`src/rtl/cps3_timing_monitor.sv`:
```
// CPS3 timing monitor: measures DE geometry per line/frame and runs the SEARCH/VERIFY/LOCKED lock FSM.
// Define CPS3_TMON_CRC_EN to add the per-frame CRC-16-CCITT of the active pixels on frame_crc_o.
module cps3_timing_monitor #(
    parameter int unsigned LOCK_FRAMES    = 3,
    parameter int unsigned UNLOCK_FRAMES  = 2,
    parameter int unsigned TIMEOUT_CYCLES = 262143
) (
    input  logic        PCLK_i,
    input  logic        RESET_i,
    input  logic        DE_i,
    input  logic        frame_change_i,
    input  logic [9:0]  h_active_i,
    input  logic [9:0]  v_active_i,
    input  logic [9:0]  h_total_i,
    input  logic [9:0]  v_total_i,
    input  logic [4:0]  R_i,
    input  logic [4:0]  G_i,
    input  logic [4:0]  B_i,
    output logic        locked_o,
    output logic [1:0]  state_o,
    output logic        mode_change_o,
    output logic [9:0]  meas_h_active_o,
    output logic [9:0]  meas_v_active_o,
    output logic [7:0]  err_cnt_o,
    output logic [15:0] frame_crc_o
);

    typedef enum logic [1:0] {
        ST_SEARCH = 2'd0,
        ST_VERIFY = 2'd1,
        ST_LOCKED = 2'd2
    } state_e;

    localparam logic [9:0]  CNT_MAX  = 10'h3FF;
    localparam logic [17:0] TMO_MAX  = 18'(TIMEOUT_CYCLES);
    localparam logic [4:0]  LOCK_N   = 5'(LOCK_FRAMES);
    localparam logic [4:0]  UNLOCK_N = 5'(UNLOCK_FRAMES);

    logic        de_q;
    logic        fc_q;
    logic [9:0]  pix_q, pix_d;
    logic [9:0]  line_q, line_d;
    logic [9:0]  ref_w_q, ref_w_d;
    logic        frame_bad_q, frame_bad_d;
    logic [9:0]  prev_ht_q, prev_ht_d;
    logic [9:0]  prev_vt_q, prev_vt_d;
    logic [9:0]  meas_h_q, meas_h_d;
    logic [9:0]  meas_v_q, meas_v_d;
    logic        mode_change_q, mode_change_d;
    logic        first_frame_q, first_frame_d;
    logic [17:0] tmo_q, tmo_d;

    state_e      state_q, state_d;
    logic [3:0]  good_q, good_d;
    logic [3:0]  miss_q, miss_d;
    logic [7:0]  err_q, err_d;
    logic        locked_q, locked_d;

    logic        de_fall;
    logic        boundary;
    logic        timeout;
    logic        frame_ok;
    logic        geom_diff;
    logic [9:0]  line_eff;
    logic [9:0]  ref_w_eff;
    logic        bad_eff;
    logic [4:0]  good_inc;
    logic [4:0]  miss_inc;

    // NOTE: every combinational output is given a default first, so no path can infer a latch.
    always_comb begin
        de_fall   = de_q & ~DE_i;
        boundary  = frame_change_i & ~fc_q;
        timeout   = (tmo_q == TMO_MAX);
        line_eff  = line_q;
        ref_w_eff = ref_w_q;
        bad_eff   = frame_bad_q;
        // A line ending in the boundary cycle still belongs to the frame being closed.
        if (de_fall) begin
            if (line_q != CNT_MAX) begin
                line_eff = line_q + 10'd1;
            end
            if (line_q == 10'd0) begin
                ref_w_eff = pix_q;
            end else if (pix_q != ref_w_q) begin
                bad_eff = 1'b1;
            end
        end
        frame_ok  = ~bad_eff & (ref_w_eff == h_active_i) & (line_eff == v_active_i)
                  & (h_total_i == prev_ht_q) & (v_total_i == prev_vt_q);
        geom_diff = (ref_w_eff != meas_h_q) | (line_eff != meas_v_q)
                  | (h_total_i != prev_ht_q) | (v_total_i != prev_vt_q);
    end

    always_comb begin
        pix_d = pix_q;
        if (de_fall) begin
            pix_d = '0;
        end else if (DE_i && (pix_q != CNT_MAX)) begin
            pix_d = pix_q + 10'd1;
        end
        line_d        = boundary ? '0 : line_eff;
        ref_w_d       = ref_w_eff;
        frame_bad_d   = boundary ? 1'b0 : bad_eff;
        prev_ht_d     = prev_ht_q;
        prev_vt_d     = prev_vt_q;
        meas_h_d      = meas_h_q;
        meas_v_d      = meas_v_q;
        mode_change_d = 1'b0;
        first_frame_d = first_frame_q;
        tmo_d         = tmo_q + 18'd1;
        if (boundary) begin
            prev_ht_d     = h_total_i;
            prev_vt_d     = v_total_i;
            meas_h_d      = ref_w_eff;
            meas_v_d      = line_eff;
            mode_change_d = ~first_frame_q & geom_diff;
            first_frame_d = 1'b0;
            tmo_d         = '0;
        end
        // Losing frame boundaries makes the next frame a fresh start.
        if (timeout) begin
            tmo_d         = '0;
            first_frame_d = 1'b1;
        end
    end

    // NOTE: sequential state uses non-blocking assignments so every register samples pre-edge values.
    always_ff @(posedge PCLK_i or posedge RESET_i) begin
        if (RESET_i) begin
            de_q          <= 1'b0;
            fc_q          <= 1'b0;
            pix_q         <= '0;
            line_q        <= '0;
            ref_w_q       <= '0;
            frame_bad_q   <= 1'b0;
            prev_ht_q     <= '0;
            prev_vt_q     <= '0;
            meas_h_q      <= '0;
            meas_v_q      <= '0;
            mode_change_q <= 1'b0;
            first_frame_q <= 1'b1;
            tmo_q         <= '0;
        end else begin
            de_q          <= DE_i;
            fc_q          <= frame_change_i;
            pix_q         <= pix_d;
            line_q        <= line_d;
            ref_w_q       <= ref_w_d;
            frame_bad_q   <= frame_bad_d;
            prev_ht_q     <= prev_ht_d;
            prev_vt_q     <= prev_vt_d;
            meas_h_q      <= meas_h_d;
            meas_v_q      <= meas_v_d;
            mode_change_q <= mode_change_d;
            first_frame_q <= first_frame_d;
            tmo_q         <= tmo_d;
        end
    end

    always_ff @(posedge PCLK_i or posedge RESET_i) begin
        if (RESET_i) begin
            state_q  <= ST_SEARCH;
            good_q   <= '0;
            miss_q   <= '0;
            err_q    <= '0;
            locked_q <= 1'b0;
        end else begin
            state_q  <= state_d;
            good_q   <= good_d;
            miss_q   <= miss_d;
            err_q    <= err_d;
            locked_q <= locked_d;
        end
    end

    always_comb begin
        state_d  = state_q;
        good_d   = good_q;
        miss_d   = miss_q;
        err_d    = err_q;
        good_inc = {1'b0, good_q} + 5'd1;
        miss_inc = {1'b0, miss_q} + 5'd1;
        if (timeout) begin
            state_d = ST_SEARCH;
            good_d  = '0;
            miss_d  = '0;
            if ((state_q == ST_LOCKED) && (err_q != 8'hFF)) begin
                err_d = err_q + 8'd1;
            end
        end else if (boundary) begin
            case (state_q)
                ST_SEARCH: begin
                    if (frame_ok) begin
                        good_d  = 4'd1;
                        state_d = (LOCK_N <= 5'd1) ? ST_LOCKED : ST_VERIFY;
                    end
                end
                ST_VERIFY: begin
                    if (!frame_ok) begin
                        state_d = ST_SEARCH;
                        good_d  = '0;
                    end else if (good_inc >= LOCK_N) begin
                        state_d = ST_LOCKED;
                        good_d  = '0;
                    end else begin
                        good_d  = good_inc[3:0];
                    end
                end
                ST_LOCKED: begin
                    if (frame_ok) begin
                        miss_d = '0;
                    end else begin
                        if (err_q != 8'hFF) begin
                            err_d = err_q + 8'd1;
                        end
                        if (miss_inc >= UNLOCK_N) begin
                            state_d = ST_SEARCH;
                            miss_d  = '0;
                        end else begin
                            miss_d  = miss_inc[3:0];
                        end
                    end
                end
                default: begin
                    state_d = ST_SEARCH;
                    good_d  = '0;
                    miss_d  = '0;
                end
            endcase
        end
    end

    always_comb begin
        locked_d = (state_d == ST_LOCKED);
    end

    assign locked_o        = locked_q;
    assign state_o         = state_q;
    assign mode_change_o   = mode_change_q;
    assign meas_h_active_o = meas_h_q;
    assign meas_v_active_o = meas_v_q;
    assign err_cnt_o       = err_q;

`ifdef CPS3_TMON_CRC_EN
    logic [15:0] crc_q, crc_d;
    logic [15:0] frame_crc_q, frame_crc_d;

    function automatic logic [15:0] crc16_word(input logic [15:0] crc, input logic [15:0] data);
        logic [15:0] c;
        c = crc;
        for (int i = 15; i >= 0; i--) begin
            c = {c[14:0], 1'b0} ^ ((c[15] ^ data[i]) ? 16'h1021 : 16'h0000);
        end
        return c;
    endfunction

    // A pixel in the boundary cycle is folded into the frame being closed.
    always_comb begin
        crc_d       = DE_i ? crc16_word(crc_q, {R_i, G_i, B_i, 1'b0}) : crc_q;
        frame_crc_d = frame_crc_q;
        if (boundary) begin
            frame_crc_d = crc_d;
            crc_d       = 16'hFFFF;
        end
    end

    always_ff @(posedge PCLK_i or posedge RESET_i) begin
        if (RESET_i) begin
            crc_q       <= 16'hFFFF;
            frame_crc_q <= '0;
        end else begin
            crc_q       <= crc_d;
            frame_crc_q <= frame_crc_d;
        end
    end

    assign frame_crc_o = frame_crc_q;
`else
    logic unused_rgb;
    assign unused_rgb  = ^{R_i, G_i, B_i};
    assign frame_crc_o = 16'h0000;
`endif

endmodule

```
`config.mk`:
```
export PLATFORM = asap7
export DESIGN_NAME = cps3_timing_monitor
export DESIGN_NICKNAME = d
export VERILOG_FILES = /design/src/rtl/cps3_timing_monitor.sv
export SDC_FILE = /design/constraint.sdc
export NUM_CORES = 1
export LEC_CHECK = 0
export BUFFER_PORTS_ARGS = -buffer_cell BUFx2_ASAP7_75t_R
export CAP_MARGIN = 20
export CORE_MARGIN = 1
export CORE_UTILIZATION = 50
export CORNER = TC
export DETAILED_ROUTE_END_ITERATION = 10
export MAX_ROUTING_LAYER = M5
export PLACE_DENSITY_LB_ADDON = 0.08
export SETUP_SLACK_MARGIN = 10.0
export SLEW_MARGIN = 20
export SYNTH_ARGS = -nofsm -noshare
export SYNTH_HDL_FRONTEND = slang
export SYNTH_SLANG_ARGS = --single-unit
```
`constraint.sdc`:
```
# times in ps, capacitances in fF
create_clock -name PCLK_i -period 1160 [get_ports PCLK_i]
set_clock_uncertainty 10 [all_clocks]
set_input_delay 348 -clock PCLK_i [delete_from_list [all_inputs] [get_ports PCLK_i]]
set_output_delay 348 -clock PCLK_i [all_outputs]
set_load 1 [all_outputs]
```
==> results.toml, run 1 <==
[status]
status = "finished, final reports clean"

[route]
drtIter0Drc = 145
drc = 0
via_per_inst = 6.70
drtAntennaViolNets = 0
wire_per_inst_um = 1.94
drtPass1Iterations = 4
vias = 6220
drt_wl_total_um = 1800

[layout]
nNetsFinal = 883
area_growth_pct = 13.1
n_antenna_cell = 0
nFillCells = 1002
layout_common_cells = "107 x DFFASRHQNx1, 107 x TIEHIx1, 76 x BUFx2"
stdcell_count = 929
drive_gt1_frac = 0.321
design_area_um2 = 107

[clocking]
cts_buffer_depth = 2
cts_tree = "built"
clkSlewWorstSetupHoldPaths_ps = 32
cts_buffers = 9
root_buffer = "BUFx4"
cts_sinks = 107
postCtsSetupBuffers = 0
clock_latency_ps = 69
holdBufCountCts = 0
cts_resized = 0
htree_levels = 3

[worst_setup_path]
required_ps = 1200
cp_max_fo = 38
crit_path_start_kind = "input pin"
cp-startpoint = "DE_i"
rrSetupSlack_ps = 595
reg2regPathDepth = 9
r2r_end = "err_cnt_o[5]"
crit_path_end_kind = "register"
cp_data_arrival_time_ps = 778
r2r_start = "tmo_q[0]"
critPathKind = "in -> reg"

[floorplan]
start_util = 0.511
fp.dieW_um = 15.8
die_y_um = 15.8
std_cell_rows = 50
pin_count = 107
die_area_um2 = 248
core-area_um2 = 185

[synth]
synth_seq_cells = 107
async_reset_ff_frac = 1.00
syn-mean-instance-area_um2 = 0.142
ys_seq_area_frac = 0.429
synth_area_um2 = 94.6
netlist_instances = 666
yosysWarnings = 1
synth_ff_type = "DFFASRHQNx1"
ys_types = 33

[grt]
grt_max_degree = 71
grt_pass1_wl_um = 2880
grt_overflow_total = 0
grt.total_usage = 0.118
first_global_vias = 5814

[sta]
hold_viol = 0
relSlewSlack = 0.309
finalCritPeriodShare = 0.636
tightestPinTransition_ps = 221
period_minus_slack_ps = 738
rsz0062_at_grt = "false"
final.setup.tns_ps = 0
fmax_mhz = 1350
slew_violations = 0
setup_viol_count_final = 0

[power_and_ir_drop]
sw_frac_of_total = 0.361
p_int_mw = 0.208
irDropWorstVdd_mv = 0.830
p_leak_nw = 71.2
p_sw_mw = 0.117
p_per_area_mw_per_mm2 = 3040
total_power_mw = 0.325
p_clk_frac = 0.184
power_frac_comb = 0.410
seqPwrFrac = 0.406

[placed_design]
dp_cells = 911
dpl.hpwl_um = 1360
dpl-instance-area_um2 = 105
gp_congestion = 0.628
portBuffers = 75

[worst_hold_path]
hold_depth = 1
min_to = "first_frame_q"
hold_start = "first_frame_q"
hp-class = "reg -> reg"

[job]
cap_violations = 0
[kinds of logic (layout without fill, tap and decap cells)]
logic type             Yosys count  in the layout  synth area share
AND/OR/NAND/NOR                253            253             0.246
buffers and inverters          118            160            0.0715
AO/OA/AOI/OAI                  114            114             0.130
flip-flops                     107            107             0.429
XOR/XNOR                        72             72             0.122
other                            2            123          0.000925
[metal layers]
metal  GRT usage  vias to the layer above  wire [µm]
M6             -                        0          0
M5        0.0252                        0         60
M2         0.204                     3477        684
M3         0.185                      305        899
M4        0.0278                       53        155
M7             -                        -          0
M1             -                     2385          -
[worst max-delay path, stage by stage]
cell,delay (ps)
BUFx2,33
NOR2x1,32
AND5x1,46
BUFx3,56
AND3x1,36
OR3x1,22
AND3x1,26
AND5x1,39
AND5x1,48
AND5x1,45
OA31x2,28
[power by group through the flow]
stage | Combinational, mW | Sequential [mW] | Clock (mW)
after floorplan | 0.119 | 0.130 | 0
after global placement | 0.131 | 0.134 | 0
after detailed placement | 0.133 | 0.135 | 0
after CTS | 0.133 | 0.132 | 0.0611
after global routing | 0.140 | 0.134 | 0.0642
final | 0.133 | 0.132 | 0.0599
[sequential cells by signal, indices dropped and copies added (netlist names), 8 cells and up]
signal           count
prev_ht_q           10
tmo_q               18
pix_q               10
err_cnt_o            8
meas_h_active_o     10
meas_v_active_o     10
prev_vt_q           10
line_q              10
ref_w_q             10
[synth_stat cells, drive strengths merged (3+ instances only)]
master	number	area (µm²)
AND2	41	3.59
AND3	36	3.15
AND4	23	2.35
AND5	13	1.52
AO21	34	2.97
AOI21	12	1.40
BUF	54	3.97
DFFASRHQN	107	40.6
INV	64	2.80
NAND2	59	5.16
NOR2	29	2.54
OA21	38	3.88
OA211	6	0.700
OA31	3	0.656
OAI21	15	1.75
OR2	10	0.875
OR3	25	2.19
OR4	11	1.12
OR5	4	0.467
XNOR2	43	6.93
XOR2	29	4.65
[per-stage QoR]
| step | setup WS (ps) | hold slack (ps) | utilization |
|---|---|---|---|
| floorplan | 387 | 43.8 | - |
| global placement | 360 | 45.5 | 0.565 |
| detailed placement | 356 | 47.4 | 0.565 |
| CTS | 432 | 46.1 | 0.574 |
| global route | 421 | 47.3 | 0.577 |
| finish | 422 | 46.0 | 0.577 |
[area by class of cell]
cell class                      count  area, µm²  area share
Clock buffer                       11       1.17      0.0109
Tie cell                          123       5.38      0.0503
Inverter                           64       2.83      0.0265
Multi-Input combinational cell    439       47.2       0.441
Clock inverter                      5      0.554     0.00518
Sequential cell                   107       40.6       0.379
Tap cell                          100       2.92      0.0273
Timing Repair Buffer               80       6.37      0.0596
[worst max-delay path by stage]
stage / end / cells past startpoint / slack (ps)
after floorplan: good_q[1] / 12 / 387
after global placement: err_cnt_o[2] / 11 / 360
after detailed placement: err_cnt_o[2] / 11 / 356
after CTS: good_q[1] / 11 / 432
after global routing: good_q[1] / 11 / 421
final: good_q[1] / 11 / 422
No activity file was read; power rests on OpenSTA's default activity.
==> run 2, diff against run 1 <==
==> constraint.sdc (replaced) <==
# times in ps, capacitances in fF
create_clock -name PCLK_i -period 762 [get_ports PCLK_i]
set_clock_uncertainty 10 [all_clocks]
set_input_delay 228.6 -clock PCLK_i [delete_from_list [all_inputs] [get_ports PCLK_i]]
set_output_delay 228.6 -clock PCLK_i [all_outputs]
set_load 1 [all_outputs]
==> results.toml, run 2 (same netlist as run 1, synthesis figures left out) <==
[power_and_ir_drop]
sw_frac_of_total = 0.354
power_frac_comb = 0.409
irDropWorstVdd_mv = 1.33
p_clk_frac = 0.186
seqPwrFrac = 0.405
p_leak_nw = 71.6
p_int_mw = 0.321
p_per_area_mw_per_mm2 = 4640
p_sw_mw = 0.176

[worst_setup_path]
crit_path_start_kind = "input pin"
required_ps = 802
cp_slowest_stage_delay_ps = 49
cp.buffers_inverters = 2
crit_path_end_kind = "register"
slowest_stage = "AND5x1"
cp_top_family = "simple AND/OR/NAND/NOR gates"
path_common_cell = "AND5x1"
cp_data_arrival_time_ps = 640
cp_max_fo = 38
crit_chain = "BUFx2 -> NOR2x1 -> AND5x1 -> BUFx6f -> AND3x1 -> OR3x1 -> AND3x1 -> AND5x1 -> AND5x1 -> AND5x1 -> OA31x2"
critPathKind = "in -> reg"

[floorplan]
die_y_um = 15.8
pin_count = 107
fp.dieW_um = 15.8
core-area_um2 = 185
die_area_um2 = 248
std_cell_rows = 50
start_util = 0.511

[route]
wl_m4_um = 154
via_per_inst = 6.73
drtAntennaViolNets = 0
drtIter0Drc = 132
vias = 6252
wire_per_inst_um = 1.92
drtPass1Iterations = 3
wl_m2_um = 687
drc = 0
drt_wl_total_um = 1790
route.m3.wl_um = 888

[layout]
seqCellArea_um2 = 40.6
nFillCells = 1005
area_growth_pct = 13.2
layout_common_cells = "107 x DFFASRHQNx1, 107 x TIEHIx1, 76 x BUFx2"
multi_input_area_um2 = 47.2
top_register = "tmo_q"
design_area_um2 = 107
largest_reg_flops = 18
final_util = 0.578
nNetsFinal = 883
n_antenna_cell = 0
drive_gt1_frac = 0.321

[sta]
holdWs_ps = 45.9
setup_viol_count_final = 0
rsz0062_at_grt = "false"
slew_violations = 0
final.setup.tns_ps = 0
period_minus_slack_ps = 600
tightestPinTransition_ps = 160
finalCritPeriodShare = 0.788
fmax_mhz = 1670
hold_viol = 0
relSlewSlack = 0.500

[placed_design]
gp_congestion = 0.611
dpl.hpwl_um = 1350
dpl-instance-area_um2 = 105
portBuffers = 75

[grt]
grt_pass1_wl_um = 2880
grt.total_usage = 0.117
grt_max_degree = 84
first_global_vias = 5927
grt_overflow_total = 0

[clocking]
clock_latency_ps = 68
htree_levels = 3
cts_buffers = 9
cts_tree = "built"
cts_resized = 0
cts_buffer_depth = 2
clkSlewWorstSetupHoldPaths_ps = 31
cts_sinks = 107
root_buffer = "BUFx4"
holdBufCountCts = 0
postCtsSetupBuffers = 0

[status]
status = "finished, final reports clean"

[job]
cap_violations = 0

[worst_hold_path]
hp-class = "reg -> reg"
run 2: cell types whose count changed in the layout (fill, tap and decap cells not counted), sizes merged:
cell and change:
BUF +1, INV -1
run 2: layer usage:
metal | up-vias | part of all wire | GRT usage
M5 | 0 | 0.032 | 0.0266
M3 | 285 | 0.50 | 0.183
M4 | 56 | 0.086 | 0.0257
M1 | 2384 | - | -
M6 | 0 | 0 | -
M2 | 3527 | 0.38 | 0.203
M7 | - | 0 | -
run 2: worst reg2reg max path: stages (launching register included):
cell and delay [ps]:
DFFASRHQNx1 81, OR5x1 64, OR5x1 65, OR2x2 38, OR5x1 71, OR5x1 86, AND2x2 42, AO31x2 32
OR4x1 49, XNOR2x1 15
run 2: final timing paths:
check / from / end / slack [ps] / cells past startpoint
max reg2reg: tmo_q[0] / err_cnt_o[3] / 192 / 9
min in group asynchronous: RESET_i / prev_vt_q[0] / 153 / 2
min: first_frame_q / first_frame_q / 46 / 1
max in group asynchronous: RESET_i / pix_q[4] / 459 / 4
max: DE_i / good_q[1] / 162 / 11
min reg2reg: first_frame_q / first_frame_q / 46 / 1
run 2: power groups by stage:
stage | registers [mW] | clock network [mW] | logic [mW]
after floorplan | 0.198 | 0 | 0.181
after global placement | 0.205 | 0 | 0.200
after detailed placement | 0.205 | 0 | 0.202
after CTS | 0.201 | 0.0945 | 0.203
after global routing | 0.204 | 0.0988 | 0.214
final | 0.201 | 0.0924 | 0.203
run 2: metrics by stage:
stage	cells	worst slack, ps	power (mW)
finish	929	162	0.497
CTS	927	175	0.499
floorplan	787	108	0.379
detailed placement	911	102	0.408
global placement	911	106	0.405
global route	929	161	0.516
run 2: layout make-up:
type                       instances  share of cell area
multi-input combinational        439               0.440
tie                              123              0.0502
inverter                          64              0.0264
sequential                       107               0.379
clock inverter                     4             0.00368
timing repair buffer              80              0.0606
clock buffer                      12              0.0128
tap                              100              0.0272
==> run 3, diff against run 2 <==
==> constraint.sdc (replaced) <==
# times in ps, capacitances in fF
create_clock -name PCLK_i -period 548 [get_ports PCLK_i]
set_clock_uncertainty 10 [all_clocks]
set_input_delay 164.4 -clock PCLK_i [delete_from_list [all_inputs] [get_ports PCLK_i]]
set_output_delay 164.4 -clock PCLK_i [all_outputs]
set_load 1 [all_outputs]
==> results.toml, run 3 (same netlist as run 1, synthesis figures left out) <==
[sta]
setup_ws_ps = 42.5
setup_viol_count_final = 0
finalCritPeriodShare = 0.923
fmax_mhz = 1980
period_minus_slack_ps = 506
final.setup.tns_ps = 0
slew_violations = 0
relSlewSlack = 0.364
tightestPinTransition_ps = 204
rsz0062_at_grt = "false"
hold_viol = 0

[grt]
grt_overflow_total = 0
grt_max_degree = 81
grt.total_usage = 0.118
use_m4 = 0.0222
grt_busiest_layer = "M2"
grt_util_m2 = 0.201
m3_usage = 0.190
first_global_vias = 6063
grt_pass1_wl_um = 2910

[route]
drt_wl_total_um = 1810
via_per_inst = 6.67
drtPass1Iterations = 4
drtAntennaViolNets = 0
vias = 6393
wire_per_inst_um = 1.89
drc = 0
drtIter0Drc = 140

[power_and_ir_drop]
p_per_area_mw_per_mm2 = 6460
irDropWorstVdd_mv = 2.04
p_leak_nw = 77.4

[clocking]
root_buffer = "BUFx4"
postCtsSetupBuffers = 0
cts_buffer_depth = 2
cts_buffers = 9
clkSlewWorstSetupHoldPaths_ps = 31
cts_tree = "built"
clock_latency_ps = 69
holdBufCountCts = 0
htree_levels = 3
cts_sinks = 107
cts_resized = 0

[layout]
drive_gt1_frac = 0.347
seqCellArea_um2 = 40.6
multi_input_area_um2 = 47.3
nFillCells = 1032
area_growth_pct = 16.4
largest_reg_flops = 18
nNetsFinal = 913
design_area_um2 = 110
n_antenna_cell = 0
top_register = "tmo_q"
layout_common_cells = "107 x DFFASRHQNx1, 107 x TIEHIx1, 75 x BUFx2"

[worst_setup_path]
cp_data_arrival_time_ps = 547
cp-startpoint = "tmo_q[1]"
reg2regPathDepth = 9
required_ps = 590
r2r_start = "tmo_q[1]"
cp_max_fo = 7
crit_path_end_kind = "register"
crit_path_start_kind = "register"
critPathKind = "reg -> reg"

[status]
status = "finished, final reports clean"

[floorplan]
die_y_um = 15.8
fp.dieW_um = 15.8
die_area_um2 = 248
std_cell_rows = 50
core-area_um2 = 185
start_util = 0.511
pin_count = 107

[placed_design]
dp_slack_ps = -7.77
dpl-instance-area_um2 = 108
portBuffers = 75
dpl.hpwl_um = 1400
gp_congestion = 0.627

[job]
cap_violations = 0

[worst_hold_path]
hold_start = "first_frame_q"
hold_depth = 1
hp-class = "reg -> reg"
## run 3: report_power, final
group / internal [mW] / leakage, nW / switching, mW
Clock: 0.0621 / 2.62 / 0.0789
Combinational: 0.166 / 57.2 / 0.123
Sequential: 0.237 / 17.6 / 0.0436
## run 3: per-stage QoR
step | power (mW) | cells | hold WS, ps | utilization
floorplan | 0.528 | 787 | 43.8 | -
detailed placement | 0.576 | 943 | 48.0 | 0.583
global placement | 0.571 | 943 | 47.2 | 0.583
global route | 0.739 | 959 | 48.3 | 0.594
CTS | 0.715 | 959 | 46.7 | 0.594
finish | 0.710 | 959 | 47.0 | 0.594
## run 3: cell type report
class / count / share of cell area
clock buffer: 13 / 0.0155
tie: 123 / 0.0489
tap: 100 / 0.0265
multi-input combinational: 439 / 0.430
sequential: 107 / 0.369
inverter: 64 / 0.0257
timing repair buffer: 110 / 0.0818
clock inverter: 3 / 0.00278
## run 3: worst paths after layout
kind	end	slack, ps
max	err_cnt_o[5]	42
min	first_frame_q	47
min in group asynchronous	tmo_q[16]	121
max reg2reg	err_cnt_o[5]	42
max in group asynchronous	tmo_q[0]	275
min reg2reg	first_frame_q	47
## run 3: worst max-delay path, stage by stage (launching register included)
cell and delay [ps]:
DFFASRHQNx1 78, OR5x1 52, OR5x1 62, OR2x2 37
OR5x1 53, OR5x1 69, AND2x2 34, AO31x2 27
OR3x1 34, XNOR2x2 30
## run 3: layer usage
layer	wire length (µm)	part of all wire
M7	0	0
M6	0	0
M5	64	0.035
M4	127	0.070
M3	935	0.52
M2	683	0.38
